<file path="config.mk">
export PLATFORM = asap7
export DESIGN_NAME = div_unit
export DESIGN_NICKNAME = d
export VERILOG_FILES = /design/src/rtl/div_unit_pkg.sv /design/src/rtl/div_step.sv /design/src/rtl/div_unit.sv
export SDC_FILE = /design/constraint.sdc
export NUM_CORES = 1
export LEC_CHECK = 0
export BUFFER_PORTS_ARGS = -buffer_cell BUFx2_ASAP7_75t_R
export CORE_UTILIZATION = 50
export CORNER = BC
export CTS_CLUSTER_SIZE = 28
export DETAILED_ROUTE_END_ITERATION = 8
export PLACE_DENSITY = 0.7
export SYNTH_ARGS = -nofsm -noshare
export SYNTH_HDL_FRONTEND = slang
export SYNTH_SLANG_ARGS = --single-unit
</file>
<file path="constraint.sdc">
# times in ps, capacitances in fF
create_clock -name clk -period 695 [get_ports clk]
set_input_delay 139 -clock clk [delete_from_list [all_inputs] [get_ports clk]]
set_output_delay 139 -clock clk [all_outputs]
set_load 3 [all_outputs]
</file>
<file path="src/rtl/div_unit_pkg.sv">
// Shared types and constants for the HI/LO multicycle arithmetic units.
// The control unit uses the latency constants to bound its wait states.
package div_unit_pkg;

    typedef enum logic [2:0] {
        IDLE  = 3'd0,
        CHECK = 3'd1,
        RUN   = 3'd2,
        FIX   = 3'd3,
        DONE  = 3'd4
    } div_state_t;

    localparam int DIV_WIDTH = 32;
    localparam int DIV_CNT_W = 5;

    // Edges from the start-sampling edge until stop is high.
    localparam int DIV_LAT_NORMAL = DIV_WIDTH + 3;
    localparam int DIV_LAT_ZERO   = 2;
    localparam int MD_WAIT_MAX    = DIV_LAT_NORMAL;

    function automatic int div_latency(input int width, input logic by_zero);
        return by_zero ? DIV_LAT_ZERO : (width + 3);
    endfunction

endpackage

</file>
<file path="src/rtl/div_step.sv">
// One restoring-division iteration: shift in the next dividend bit and
// subtract the divisor when it fits.
module div_step #(
    parameter int WIDTH = 32
) (
    input  logic [WIDTH-1:0] i_rem,
    input  logic             i_dvd_msb,
    input  logic [WIDTH-1:0] i_divisor,
    output logic [WIDTH-1:0] o_rem,
    output logic             o_q_bit
);

    // One extra bit: for unsigned operands the shifted remainder can exceed WIDTH bits.
    logic [WIDTH:0] w_shifted;
    logic [WIDTH:0] w_diff;

    assign w_shifted = {i_rem, i_dvd_msb};
    assign w_diff    = w_shifted - {1'b0, i_divisor};
    assign o_q_bit   = (w_shifted >= {1'b0, i_divisor});
    assign o_rem     = o_q_bit ? w_diff[WIDTH-1:0] : w_shifted[WIDTH-1:0];

endmodule

</file>
<file path="src/rtl/div_unit.sv">
// Sequential signed integer divider (MIPS DIV semantics) with start/stop handshake.
// Optional DIV_UNSIGNED_EN adds the is_unsigned input for DIVU semantics.
module div_unit
    import div_unit_pkg::*;
#(
    parameter int WIDTH = DIV_WIDTH
) (
    input  logic             clk,
    input  logic             reset,
    input  logic [WIDTH-1:0] a_in,
    input  logic [WIDTH-1:0] b_in,
    input  logic             start,
`ifdef DIV_UNSIGNED_EN
    input  logic             is_unsigned,
`endif
    output logic             stop,
    output logic [WIDTH-1:0] hi_out,
    output logic [WIDTH-1:0] lo_out,
    output logic             div_zero
);

    localparam int CNT_W = (WIDTH > 1) ? $clog2(WIDTH) : 1;
    localparam logic [CNT_W-1:0] LAST_CNT = CNT_W'(WIDTH - 1);

    div_state_t r_state;
    div_state_t w_state_next;

    logic [WIDTH-1:0] r_a;
    logic [WIDTH-1:0] r_b;
    logic [WIDTH-1:0] r_dvd;
    logic [WIDTH-1:0] r_rem;
    logic [WIDTH-1:0] r_div;
    logic [WIDTH-1:0] r_hi;
    logic [WIDTH-1:0] r_lo;
    logic [CNT_W-1:0] r_cnt;
    logic             r_sign_q;
    logic             r_sign_r;
    logic             r_dz;
    logic             r_stop;
    logic             r_div_zero;

    logic             w_accept;
    logic             w_uns;
    logic             w_stop_next;
    logic             w_dz_next;
    logic [WIDTH-1:0] w_rem_next;
    logic             w_q_bit;

    // stop trails the DONE state by one cycle, so a start seen while stop is
    // high must still be refused even though the FSM is already back in IDLE.
    assign w_accept = (r_state == IDLE) && start && !r_stop;

`ifdef DIV_UNSIGNED_EN
    logic r_uns;

    always_ff @(posedge clk) begin
        if (reset) begin
            r_uns <= 1'b0;
        end else if (w_accept) begin
            r_uns <= is_unsigned;
        end
    end

    assign w_uns = r_uns;
`else
    assign w_uns = 1'b0;
`endif

    always_ff @(posedge clk) begin
        if (reset) begin
            r_state <= IDLE;
        end else begin
            r_state <= w_state_next;
        end
    end

    always_comb begin
        w_state_next = r_state;
        case (r_state)
            IDLE:    if (w_accept) w_state_next = CHECK;
            CHECK:   w_state_next = (r_b == '0) ? DONE : RUN;
            RUN:     if (r_cnt == LAST_CNT) w_state_next = FIX;
            FIX:     w_state_next = DONE;
            DONE:    w_state_next = IDLE;
            default: w_state_next = IDLE;
        endcase
    end

    always_comb begin
        w_stop_next = 1'b0;
        w_dz_next   = 1'b0;
        if (r_state == DONE) begin
            w_stop_next = 1'b1;
            w_dz_next   = r_dz;
        end
    end

    always_ff @(posedge clk) begin
        if (reset) begin
            r_stop     <= 1'b0;
            r_div_zero <= 1'b0;
        end else begin
            r_stop     <= w_stop_next;
            r_div_zero <= w_dz_next;
        end
    end

    div_step #(
        .WIDTH(WIDTH)
    ) u_step (
        .i_rem    (r_rem),
        .i_dvd_msb(r_dvd[WIDTH-1]),
        .i_divisor(r_div),
        .o_rem    (w_rem_next),
        .o_q_bit  (w_q_bit)
    );

    // r_dvd doubles as the quotient register: dividend bits leave at the top
    // while quotient bits enter at the bottom.
    always_ff @(posedge clk) begin
        if (reset) begin
            r_a      <= '0;
            r_b      <= '0;
            r_dvd    <= '0;
            r_rem    <= '0;
            r_div    <= '0;
            r_hi     <= '0;
            r_lo     <= '0;
            r_cnt    <= '0;
            r_sign_q <= 1'b0;
            r_sign_r <= 1'b0;
            r_dz     <= 1'b0;
        end else begin
            case (r_state)
                IDLE: begin
                    if (w_accept) begin
                        r_a  <= a_in;
                        r_b  <= b_in;
                        r_dz <= 1'b0;
                    end
                end
                CHECK: begin
                    r_dz     <= (r_b == '0);
                    r_sign_q <= !w_uns && (r_a[WIDTH-1] ^ r_b[WIDTH-1]);
                    r_sign_r <= !w_uns && r_a[WIDTH-1];
                    r_dvd    <= (!w_uns && r_a[WIDTH-1]) ? -r_a : r_a;
                    r_div    <= (!w_uns && r_b[WIDTH-1]) ? -r_b : r_b;
                    r_rem    <= '0;
                    r_cnt    <= '0;
                end
                RUN: begin
                    r_rem <= w_rem_next;
                    r_dvd <= {r_dvd[WIDTH-2:0], w_q_bit};
                    r_cnt <= r_cnt + CNT_W'(1);
                end
                FIX: begin
                    r_lo <= r_sign_q ? -r_dvd : r_dvd;
                    r_hi <= r_sign_r ? -r_rem : r_rem;
                end
                default: ;
            endcase
        end
    end

    assign stop     = r_stop;
    assign div_zero = r_div_zero;
    assign hi_out   = r_hi;
    assign lo_out   = r_lo;

endmodule

</file>
# Word level (Yosys, flattened, before mapping)
# Cells that the tools add are included.
# W data, S select, Z words.
[word_totals] inputBits=67 regBits=237 out_inout_bits=66
[classes] magnitude_cmp=1 eq_ne=7 bitwise_logic=2 n_addsub=6 reduce_logical=11 mux=15
[op_table] operator="$mux W32" count=5
[op_table] operator="$neg A32 Y32" count=4
[op_table] operator="$pmux W32 S2" count=2
[op_table] operator="$ge A33 B32 Y1" count=1
[op_table] operator="$logic_not A32 Y1" count=1
[op_table] operator="$sub A32 B32 Y32" count=1
[op_table] operator="$pmux W3 S4" count=1
[op_table] operator="$pmux W5 S2" count=1
[op_table] operator="$mux W3" count=3
[op_table] operator="$eq A3 B2 Y1 const B" count=2
[op_table] operator="$reduce_and A2 Y1" count=3
[op_table] operator="$add A5 B1 Y5 const B" count=1
[op_table] operator="$eq A5 B5 Y1 const B" count=1
[op_table] operator="$ne A2 B2 Y1 const B" count=2
[op_table] operator="$reduce_bool A2 Y1" count=2
[op_table] operator="$eq A3 B1 Y1 const B" count=1
[op_table] operator="$eq A3 B3 Y1 const B" count=1
[op_table] operator="$logic_not A3 Y1" count=1
[op_table] operator="$logic_and A1 B1 Y1" count=2
[op_table] operator="$mux W1" count=2
[op_table] operator="$pmux W1 S2" count=1
[op_table] operator="$reduce_or A2 Y1" count=1
[op_table] operator="$logic_not A1 Y1" count=1
[op_table] operator="$not A1 Y1" count=1
[op_table] operator="$xor A1 B1 Y1" count=1

# Longest topological paths before layout
# Gate-level depths: netlist of the first run.
[logic_depth] depth_word=5 depth_mapped=11

# Cells and area by module
# A second synthesis of the first run with hierarchy kept.
[hier_totals] hier_cells=1977 area_unflattened_um2=242.538
[by_module_without_submodules] module="div_unit" n_inst=1 seq_area_each_um2=69.109 cells_each=1531 area_each_um2=194.672
[by_module_without_submodules] module="div_step" n_inst=1 seq_area_each_um2=0.000 cells_each=446 area_each_um2=47.866

# Least setup slack after synthesis of the first run
# Ideal clock, no wire load.
[synth_path] path_kind="register -> register" start="reg r_rem[0]" end="reg r_hi[28], in the netlist hi_out[28]" setup_slack_ps=380.8 setup_time_ps=15.2 arrival_time_ps=299.0 period_less_slack_ps=314.2 path_buffers=1 path_stages_with_launch=11 path_cell_list="DFFHQNx1 -> BUFx4f -> AND4x2 -> AND4x2 -> AND3x4 -> AND5x2 -> AND3x2 -> AND4x2 -> AO21x1 -> XNOR2x1 -> OA211x2"
[synth_between] elab_chain_len=2
[synth_lines] item="start: declaration" line="div_unit.sv:31" text="logic [WIDTH-1:0] r_rem;"
[synth_lines] item="start signal: assignment" line="div_unit.sv:152" text="r_rem <= w_rem_next;"
[synth_lines] item="$neg A32 Y32" line="div_unit.sv:158" text="r_hi <= r_sign_r ? -r_rem : r_rem;"
[synth_lines] item="$mux W32" line="div_unit.sv:158"
[synth_lines] item="end signal: assignment" line="div_unit.sv:158"
[synth_lines] item="end: declaration" line="div_unit.sv:33" text="logic [WIDTH-1:0] r_hi;"
# Every way passes these cells.
# A chain may end at the register's enable or synchronous reset.

# Worst setup path after layout of the first run
[layout_path] start="in reset" end="reg r_hi[6], in the netlist hi_out[6]"
[layout_rtl] item="start: declaration" line="div_unit.sv:9" text="input logic reset,"
# No word-level cell between the ends.

==> results.md, run 1 <==
- The flow ran to the end, and the final reports show no timing, DRC or antenna violations.
- The worst path buffer plus inverter count is 3.
- The count of input and output buffers is 132.
- The synthesis-to-layout area growth is 5.92%.
- For this run, the number of Yosys warnings is 1.
- For this run, the detailed router's first-pass iteration total came to 6.
- The first global-routing pass estimated between 7 and 8 mm of wire.
- The number of setup violations in the final report is 0.
- The clock passes through at most 3 buffers.
- Summed over all nets, the switching power comes to 1.15 mW.
- The worst ir drop on vdd is around 6.5 mV.
- Dividing the detail-routed wire length by the instance count gives between 2 and 2.5 µm.
- The part of the total power dissipated in combinational logic is between 50% and 60%.
- Net switching is between 30 and 40% of the power.
- For the worst-skew pair, the clock arrives at the later sink with an insertion delay of about 77 ps.
- The setup slack after layout is between 200 and 300 ps.
- The count of cells resized by post-cts repair is 0.
- The synthesized netlist devotes between 20% and 30% of its cell area to simple gates.
- After clock tree synthesis, the flow added hold-fix buffers numbering 0.
- The post-layout instance count excluding filler cells is about 1.9k.
- The worst path in the final design needs a cycle of ~420 ps, including I/O delays and setup.
- Timing would allow up to approximately 2400 MHz.
- The cell with the largest stage delay on the worst path is OA211x2.
- The global-route congestion overflow total is 0.
- After routing, the total negative slack on setup checks comes to 0 ps.
- The number of global-route vias before repair is about 14k.
- The portion of total power attributed to sequential cells is around 25%.
- The max-slew violation count was 0.
- After detailed placement, the total cell area comes to about 220 µm².
- The worst setup slack before clock tree synthesis is about 250 ps.
- The final wirelength is roughly 4.6 mm.
- After detailed routing, the number of remaining DRC violations is 0.
- The critical path in this run is classified as in2reg.
- When the netlist entered floorplanning its net count stood at around 1.8k.
- After detailed placement, the design holds a cell count of ~1.9k.
- In the final layout, the share of cells above drive strength 1 is between 40% and 50%.
- The critical path goes through BUFx2 > INVx2 > BUFx6f > OA211x2.
- The synthesized-area fraction occupied by xor and xnor cells is approximately 11%.
- Once the floorplan was initialized, standard cells occupied 50.5% of the core.
- Buffers added to address setup during post-CTS repair amount to 0.
- Once layout is done, the placed cells without fillers occupy between 200 and 250 µm².
- The die area is ~530 µm².
- The detailed router finished its first iteration with about 400 violations.
- The cell family contributing the most delay on the critical path is buffers and inverters.
- STA classifies the critical path endpoint as a flip-flop.
- The number of failing hold endpoints at the final stage is 0.
- The nature of the critical path startpoint is a primary input.
- The core area is 434 µm².
- Synthesis handed over a netlist of 1700 instances.
- In this run the number of H-tree levels came out at 1.
- In this run the cell area of the synthesized design comes to ~220 µm².
- The worst pin sits at a relative slew slack of around 16%.
- The arrival time of data at the critical path endpoint is approximately 490 ps.
- The net count of the finished layout is approximately 1.8k.
- The height of the chip is ~23 µm.
- Of the total synthesized cell area, the portion taken by full adders, half adders and majority gates is 0.392%.
- At the pin with the least slew margin, the transition time is roughly 270 ps.
- After clock tree synthesis, the clock-pin slew on the worst setup and hold paths is 12 ps.
- TritonCTS built the clock tree.
- The HPWL reported at the end of detailed placement is approximately 3.4 mm.
- By area, the combinational part of the netlist is dominated by compound AO/OA/AOI/OAI gates.
- The site row count is 77.
- The number of antenna-violating nets in the routed design is 0.
- Summing the areas of all compound-gate instances in the mapped netlist gives 28.2% of the synthesized area.
- The path class of the lowest-slack min-delay path is reg2reg.
- The flip-flop and latch count after synthesis is ~240.
- Setup repair after global routing left no endpoint under its margin.
- The max-cap violation count is 0.
- In this run, CTS created clock tree buffers numbering 28.
- The antenna diode count is 0.
- The internal portion of the total power is 1.79 mW.
- For the final database, setup skew stands at roughly 6.0 ps.
- The required time at the worst-slack endpoint is about 760 ps.
- The clock tree root buffer cell is BUFx4.
- The most used flip-flop cell after synthesis is DFFHQNx1.
- For this design the static power due to leakage is around 160 nW.
- Summing over every cut layer, the via total after detailed routing is roughly 16k.
- The commonest non-fill, non-tap cell in the layout is DFFHQNx1.
- The fraction of synthesis flops using an asynchronous set or reset pin is 0%.
- In the layout the commonest cells are DFFHQNx1 (237), OA211x2 (156), AO21x1 (145), NAND2x1 (144), BUFx2 (139).
- The share of the clock period used by the worst path is roughly 60%.
- Entering global routing, the biggest net connects about 130 pins.
- In this run the power density over the cells is ~13000 nW/µm².
- The number of sinks driven by the clock tree is between 200 and 250.
- From left edge to right edge, the die measures approximately 23 µm.
- The number of distinct library cells after synthesis is 46.
- The amount of wire on M4 after detailed routing is roughly 430 µm.
- The M3 layer wire length in the routed design is 2.04 mm.
- The highest net fanout along the worst path is between 100 and 150.
- Global routing used 10.2% of the available tracks.
- Dividing the synthesized area by the synthesized cell count gives roughly 0.13 µm².
- At the end of routability-driven placement, the weighted congestion stood at between 0.6 and 0.7.
- The largest single stage delay on the critical path is approximately 83 ps.
- Using the TritonRoute via totals, the vias-per-cell ratio works out to around 8.
- The portion of total power attributed to the clock network is between 10% and 20%.
- The total I/O pin count is 133.
- The post-route M2 wirelength is 2.05 mm.
- After synthesis, flip-flops and latches occupy 31.5% of the total area.
- The worst hold margin is ~44 ps.
[kinds of logic (layout without fill, tap and decap cells)]
family,Yosys count,count (layout)
compound gates,536,536
xor+xnor,155,155
fa+ha+maj,6,6
buf+inv,266,323
flops,237,237
simple gates,500,500
[metal layers]
metal / vias up / share of wire [%] / global-route usage [%]
M7: - / 0 / 0
M6: 0 / 0 / 0
M5: 0 / 2.0 / 1.67
M4: 109 / 9.3 / 2.43
M3: 827 / 44 / 18.4
M2: 8625 / 44 / 27.2
M1: 6050 / - / -
[power by group through the flow]
stage / logic [mW] / registers [mW] / clock network [mW]
after floorplan: 1.59 / 0.685 / 0
after CTS: 1.72 / 0.723 / 0.489
after global routing: 1.79 / 0.729 / 0.506
after global placement: 1.68 / 0.738 / 0
final: 1.73 / 0.724 / 0.485
after detailed placement: 1.71 / 0.739 / 0
[tightest hold or removal path, stage by stage (launching register included)]
cell      delay, ps
DFFHQNx1         37
OR3x1            13
OAI21x1           5
[state kept, by name, summed over array words and instances, names as in the netlist, 3 cells and up]
signal and count:
r_dvd 32, hi_out 32, r_div 32, r_cnt 5, r_rem 32, r_state 3
r_a 32, lo_out 32, r_b 32
[synth_stat cells, drive strengths merged, types with 7 or more instances]
library cell  number  area share [%]
AO32              38             2.0
AO31               7            0.74
AND3              65             2.7
AO22              20             1.2
OA211            156             8.3
OR2               25             1.0
AND2             105             4.2
NOR2              34             1.4
AO221             13            0.86
AO21             145             5.8
DFFHQN           237              32
XOR2              50             3.7
XNOR2            105             7.7
OR3               79             3.2
INV              132             2.6
AND5              17             1.4
OAI21             63             3.4
OAI22             31             2.1
AO211              7            0.74
NAND2            145             5.8
AND4              20            0.96
BUF              134             4.7
AOI21             10            0.53
OA21              31             1.4
[per-stage QoR]
step           util [%]  total power [mW]
6_report           53.4              2.94
5_1_grt            53.4              3.02
4_1_cts            53.4              2.93
3_5_place_dp       51.6              2.45
3_3_place_gp       51.5              2.42
2_1_floorplan         -              2.28
[area by class of cell]
cell class                 instances  area (µm²)
clock inverter                     2       0.146
fill                            2335         202
tap                              154        4.49
sequential                       237        69.1
timing repair buffer             139        10.5
inverter                         132        5.82
multi-input combinational       1197         134
clock buffer                      50        7.96
[final timing paths]
check	depth (start not counted)	to	slack, ps	startpoint
hold reg to reg	2	lo_out[28]	44	lo_out[28]
setup reg to reg	10	r_rem[0]	324	r_div[14]
setup / recovery	4	hi_out[6]	273	reset
hold / removal	2	lo_out[28]	44	lo_out[28]
No activity file was read; power rests on OpenSTA's default activity.
==> run 2, diff against run 1 <==
--- a/config.mk
+++ b/config.mk
@@ -10,7 +10,7 @@
 export CORNER = BC
 export CTS_CLUSTER_SIZE = 28
 export DETAILED_ROUTE_END_ITERATION = 8
-export PLACE_DENSITY = 0.7
+export PLACE_DENSITY = 0.73
 export SYNTH_ARGS = -nofsm -noshare
 export SYNTH_HDL_FRONTEND = slang
 export SYNTH_SLANG_ARGS = --single-unit
==> constraint.sdc (replaced) <==
# times in ps, capacitances in fF
create_clock -name clk -period 350 [get_ports clk]
set_input_delay 70 -clock clk [delete_from_list [all_inputs] [get_ports clk]]
set_output_delay 70 -clock clk [all_outputs]
set_load 3 [all_outputs]
==> results.md, run 2 (synthesis results as in run 1) <==
- The flow ran to the end, and the final reports show no timing, DRC or antenna violations.
- The maximum level of the CTS H-tree is 1 (unchanged).
- In this run the most critical hold path is launched from b_in[17].
- The core area is 434 µm² (unchanged).
- The number of global-route vias before repair is 13.8k (+1.1%).
- The max-cap violation count is 0 (unchanged).
- Setup repair after global routing left no endpoint under its margin.
- Traced cell by cell, the critical path runs through XNOR2x2 > AND4x1 > OA31x2 > OR2x2 > AND3x1 > OA21x2 > AOI21x1 > BUFx6f > OR5x1 > NAND3x1.
- The tree is rooted in a BUFx4.
- The overall track demand over capacity in global routing is 10.3% (+0.091 points).
- The number of sinks driven by the clock tree came to 237 (unchanged).
- The worst ir drop on vdd is 22.7 mV (+250%).
- The worst-skew pair later-pin latency was 77 ps (about the same).
- The relative slew slack was 27.9% (+12 points).
- The commonest non-fill, non-tap cell in the layout is DFFHQNx1.
- The clock tree buffer depth is 3 (unchanged).
- The worst path buffer plus inverter count is 1 (-2).
- The routed wirelength normalized by instance count was 2.36 µm (-2.0%).
- The delay of the slowest critical-path stage is 59 ps (-23 ps).
- The first-pass GRT wire length is 7.17 mm (+1.1%).
- The net count of the finished layout is 1850 (+2.6%).
- The path class of the lowest-slack min-delay path is in2reg.
- The average via count per standard cell is 8.05 (-1.5%).
- STA classifies the critical path endpoint as a flip-flop.
- The reg-to-reg startpoint is r_rem[4].
- The number of failing hold endpoints at the final stage came to 0 (unchanged).
- The post-route clock skew is 6.66 ps (+0.707 ps).
- The area of all placed cells without fillers is 236 µm² (+1.6%).
- The cell with the largest stage delay on the worst path is DFFHQNx1.
- The HPWL reported at the end of detailed placement is 3.53 mm (+4.5%).
- The kind of critical path is reg2reg.
- The final routed DRC violation total came to 0 (unchanged).
- The cell area after placement came to 228 µm² (+1.9%).
- The M3 layer wire length in the routed design came to 2.09 mm (+2.5%).
- The highest net fanout along the worst path is 36 (-72%).
- Leaving out fill and tap cells, the most frequent cells in the layout are DFFHQNx1 (237), OA211x2 (156), AO21x1 (145), NAND2x1 (144), BUFx2 (137).
- The critical path starts at r_rem[4].
- The count of routing violations after the opening detailed-route iteration is 444 (+12%).
- The setup slack after layout is 30.9 ps (-242 ps).
- The final wirelength is 4.63 mm (+0.37%).
- The antenna diode count was 0 (unchanged).
- The initial core utilization is 50.5% (unchanged).
- The global placement routability congestion is 0.631 (+4.3%).
- The slew at the pin with the worst max-slew slack is 231 ps (-37.4 ps).
- The iteration count of the initial detailed-routing pass is 6 (unchanged).
- The amount of wire on M4 after detailed routing is 469 µm (+9.3%).
- The global-route congestion overflow total came to 0 (unchanged).
- The count of cells resized by post-cts repair is 0 (unchanged).
- The cell count after placement was 1906 (+2.5%).
- The clock tree from TritonCTS is built.
- The post-route M2 wirelength is 1.97 mm (-4.1%).
- The number of setup violations in the final report is 0 (unchanged).
- The max-slew violation count is 0 (unchanged).
- The detailed-route via count is 15.7k (+0.88%).
- The share of the clock period used by the worst path is between 90% and 100%.
- The final design utilization is 54.3% (+0.83 points).
- The site row count was 77 (unchanged).
- The nature of the critical path startpoint is a flip-flop.
- The hold-fix buffer count after cts is 0 (unchanged).
- Derived from the worst setup path, the maximum achievable clock frequency is roughly 3100 MHz.
- The required time at the worst-slack endpoint is 412 ps (-353 ps).
- The area growth from synthesis to layout is 7.57%.
- The ratio of total power to cell area is 24400 nW/µm² (+92%).
- The die area is 526 µm² (unchanged).
- The number of setup buffers added after CTS is 0 (unchanged).
- The count of input and output buffers came to 132 (unchanged).
- The arrival time of data at the critical path endpoint was 381 ps (-111 ps).
- The final total negative setup slack is 0 ps (unchanged).
- On the critical path the largest part of the delay comes from simple AND/OR/NAND/NOR gates.
- The floorplan die width is 22.9 µm (unchanged).
- The worst setup slack before clock tree synthesis is 32.9 ps (-222 ps).
- The post-layout instance count excluding filler cells is 1957 (+2.4%).
- The largest net degree at the start of global routing came to 100 (-22%).
- The height of the chip is 22.9 µm (unchanged).
- The fraction of final layout cells sized beyond drive strength 1 is 41.8% (+1.5 points).
- The total I/O pin count was 133 (unchanged).
- The leakage power total is 165 nW (+3.3%).
- The clock transition at the registers of the reported paths was 14 ps (about the same).
- The number of antenna-violating nets in the routed design is 0 (unchanged).
- Subtracting the final worst setup slack from the clock period gives around 320 ps.
- The number of buffers created by CTS is 28 (unchanged).
run 2: worst paths after layout:
| path | endpoint | slack, ps | cells after the start |
|---|---|---|---|
| max reg2reg | r_rem[25] | 31 | 10 |
| max | r_rem[25] | 31 | 10 |
| min reg2reg | hi_out[19] | 43 | 2 |
| min | r_b[17] | 12 | 2 |
run 2: power by group:
group / internal [mW] / total (mW) / switching (mW)
Sequential: 1.21 / 1.39 / 0.174
Clock: 0.518 / 0.899 / 0.381
Combinational: 1.73 / 3.46 / 1.73
Total: 3.46 / 5.74 / 2.28
run 2: worst register-to-register path: stages (launching register included):
cell and delay [ps]:
DFFHQNx1 59, XNOR2x2 33, AND4x1 23, OA31x2 24, OR2x2 20, AND3x1 20
OA21x2 26, AOI21x1 17, BUFx6f 27, OR5x1 43, NAND3x1 13
run 2: routing by layer:
layer / global-route usage [%] / share of wire (%) / vias up
M1: - / - / 6143
M5: 1.86 / 2.3 / 0
M4: 2.35 / 10 / 124
M6: 0 / 0 / 0
M7: 0 / 0 / -
M3: 18.9 / 45 / 863
M2: 27.0 / 42 / 8619
run 2: layout make-up:
| cell class | instances | area [µm²] |
|---|---|---|
| inverter | 132 | 5.82 |
| tap | 154 | 4.49 |
| timing repair buffer | 186 | 14.8 |
| sequential | 237 | 69.1 |
| fill | 2262 | 199 |
| clock inverter | 4 | 0.292 |
| clock buffer | 47 | 7.20 |
| multi-input combinational | 1197 | 134 |
run 2: per-stage QoR:
step	power, mW	hold slack (ps)
6_report	5.74	12.3
2_1_floorplan	4.52	41.8
5_1_grt	5.91	7.06
4_1_cts	5.72	9.76
3_5_place_dp	4.84	42.6
3_3_place_gp	4.81	42.9
==> run 3, diff against run 2 <==
--- a/config.mk
+++ b/config.mk
@@ -8,6 +8,7 @@
 export BUFFER_PORTS_ARGS = -buffer_cell BUFx2_ASAP7_75t_R
 export CORE_UTILIZATION = 50
 export CORNER = BC
+export CTS_BUF_LIST = BUFx8_ASAP7_75t_R BUFx16f_ASAP7_75t_R
 export CTS_CLUSTER_SIZE = 28
 export DETAILED_ROUTE_END_ITERATION = 8
 export PLACE_DENSITY = 0.73
==> results.md, run 3 (synthesis results as in run 1) <==
- The flow ran to the end, and the final reports show no timing, DRC or antenna violations.
- The HPWL reported at the end of detailed placement came to 3.53 mm (unchanged).
- The routed wirelength normalized by instance count is 2.36 µm (about the same).
- The die area is 526 µm² (unchanged).
- The nature of the critical path startpoint is a flip-flop.
- The first-pass GRT wire length came to 7.17 mm (about the same).
- The worst ir drop on vdd came to 22.7 mV (+0.12%).
- The number of fillers in the final layout was 2267 (+0.22%).
- The worst setup slack before clock tree synthesis is 32.9 ps (unchanged).
- The max-slew violation count is 0 (unchanged).
- The number of buffers created by CTS is 28 (unchanged).
- The final design utilization was 54.2% (about the same).
- The path class of the tightest hold or removal check is in2reg.
- The core area was 434 µm² (unchanged).
- The highest net fanout along the worst path is 36 (unchanged).
- The antenna diode count is 0 (unchanged).
- The max-cap violation count is 0 (unchanged).
- The count of cells along the worst register-to-register path was 10 (unchanged).
- The portion of total power attributed to sequential cells is 24.2% (about the same).
- The largest net degree at the start of global routing came to 100 (unchanged).
- The total I/O pin count was 133 (unchanged).
- The switching power total is 2.28 mW (about the same).
- The worst-skew pair later-pin latency is 65 ps (-12 ps).
- The shortest clock period the worst path allows after layout is 320 ps (+1.40 ps).
- The site row count came to 77 (unchanged).
- The final routed DRC violation total is 0 (unchanged).
- Leaving out fill and tap cells, the most frequent cell in the layout is DFFHQNx1.
- The portion of total power attributed to the clock network came to 15.3% (-0.4 points).
- The slew at the pin with the worst max-slew slack was 215 ps (-15.8 ps).
- The net count of the finished layout is 1850 (unchanged).
- The setup slack after layout is 29.5 ps (-1.40 ps).
- The height of the chip was 22.9 µm (unchanged).
- The leakage power total is 165 nW (about the same).
- The share of the clock period used by the worst path was 91.6% (+0.40 points).
- The global placement routability congestion is 0.631 (unchanged).
- The arrival time of data at the critical path endpoint is 371 ps (-10 ps).
- The ratio of total power to cell area came to 24300 nW/µm² (-0.25%).
- The maximum level of the CTS H-tree is 1 (unchanged).
- The average via count per standard cell is 8.01 (-0.44%).
- The final wirelength is 4.63 mm (about the same).
- Setup repair after global routing left no endpoint under its margin.
- The number of failing hold endpoints at the final stage is 0 (unchanged).
- The initial core utilization came to 50.5% (unchanged).
- The detailed-route via count is 15.7k (-0.44%).
- The fmax came to 3120 MHz (-0.44%).
- The floorplan die width is 22.9 µm (unchanged).
- The post-route clock skew is 5.90 ps (-0.760 ps).
- The count of cells resized by post-cts repair is 0 (unchanged).
- The overall track demand over capacity in global routing is 10.2% (-0.014 points).
- The number of sinks driven by the clock tree is 237 (unchanged).
- The number of setup violations in the final report came to 0 (unchanged).
- The hold-fix buffer count after cts came to 0 (unchanged).
- The endpoint kind of the worst setup timing path is a flip-flop.
- The count of input and output buffers came to 132 (unchanged).
- The count of routing violations after the opening detailed-route iteration is 446 (+0.45%).
- The synthesis-to-layout area growth was 7.52% (about the same).
- The number of setup buffers added after CTS was 0 (unchanged).
- The part of the total power dissipated in combinational logic is 60.5% (+0.3 points).
- The fraction of power spent switching nets is 39.9% (+0.14 points).
- The final total negative setup slack is 0 ps (unchanged).
- The number of antenna-violating nets in the routed design was 0 (unchanged).
- The critical path in this run is classified as reg2reg.
- The required time at the worst-slack endpoint is 401 ps (-11 ps).
- In this run the clock root is driven by a BUFx8.
- The clock transition at the registers of the reported paths is 13 ps (about the same).
- TritonCTS built the clock tree.
- In the layout the commonest cells are DFFHQNx1 (237), OA211x2 (156), AO21x1 (145), NAND2x1 (144), INVx1 (134).
- The internal cell power is 3.44 mW (-0.52%).
- The fraction of final layout cells sized beyond drive strength 1 is 41.5% (-0.28 points).
- The relative slew slack came to 32.8% (+5.0 points).
- The iteration count of the initial detailed-routing pass was 4 (-2).
- The clock tree buffer depth came to 3 (unchanged).
- The number of global-route vias before repair is 13.7k (-0.058%).
- The worst hold path stage count is 2 (unchanged).
- The global-route congestion overflow total was 0 (unchanged).
[run 3: worst paths after layout]
check	from	end	slack, ps
worst max-delay path	r_rem[4]	r_rem[25]	30
worst max register to register	r_rem[4]	r_rem[25]	30
worst min register to register	hi_out[19]	hi_out[19]	43
worst min-delay path	b_in[17]	r_b[17]	24
[run 3: power by group through the flow]
stage | logic [mW] | registers [mW] | clock network (mW)
floorplan | 3.16 | 1.36 | 0
global placement | 3.40 | 1.41 | 0
detailed placement | 3.42 | 1.42 | 0
CTS | 3.43 | 1.38 | 0.887
global route | 3.58 | 1.39 | 0.920
finish | 3.46 | 1.39 | 0.879
[run 3: cell type report]
cell class | count | area [µm²] | area share [%]
Clock buffer | 38 | 6.65 | 2.82
Inverter | 132 | 5.82 | 2.47
Clock inverter | 13 | 0.744 | 0.315
Multi-Input combinational cell | 1197 | 134 | 56.9
Tap cell | 154 | 4.49 | 1.91
Timing Repair Buffer | 186 | 14.8 | 6.26
Sequential cell | 237 | 69.1 | 29.3
[run 3: worst max-delay path, cell delays in order (launching register included)]
cell and delay [ps]:
DFFHQNx1 59, XNOR2x2 32, AND4x1 23, OA31x2 24, OR2x2 20, AND3x1 19
OA21x2 25, AOI21x1 15, BUFx6f 27, OR5x1 40, NAND3x1 13
[run 3: metrics by stage]
| step | area (µm²) | instances | total power [mW] | hold slack, ps |
|---|---|---|---|---|
| after floorplan | 219 | 1700 | 4.52 | 41.8 |
| after global placement | 228 | 1906 | 4.81 | 42.9 |
| final | 236 | 1957 | 5.73 | 24.0 |
| after global routing | 236 | 1957 | 5.89 | 21.2 |
| after detailed placement | 228 | 1906 | 4.84 | 42.6 |
| after CTS | 236 | 1957 | 5.70 | 20.8 |
[run 3: routing by layer]
layer | vias to the layer above | track usage, % | part of all wire [%] | wire length [µm]
M2 | 8512 | 27.0 | 43 | 1980
M7 | - | 0 | 0 | 0
M1 | 6143 | - | - | -
M4 | 125 | 2.25 | 9.7 | 447
M3 | 900 | 18.9 | 45 | 2080
M5 | 0 | 1.93 | 2.4 | 113
M6 | 0 | 0 | 0 | 0
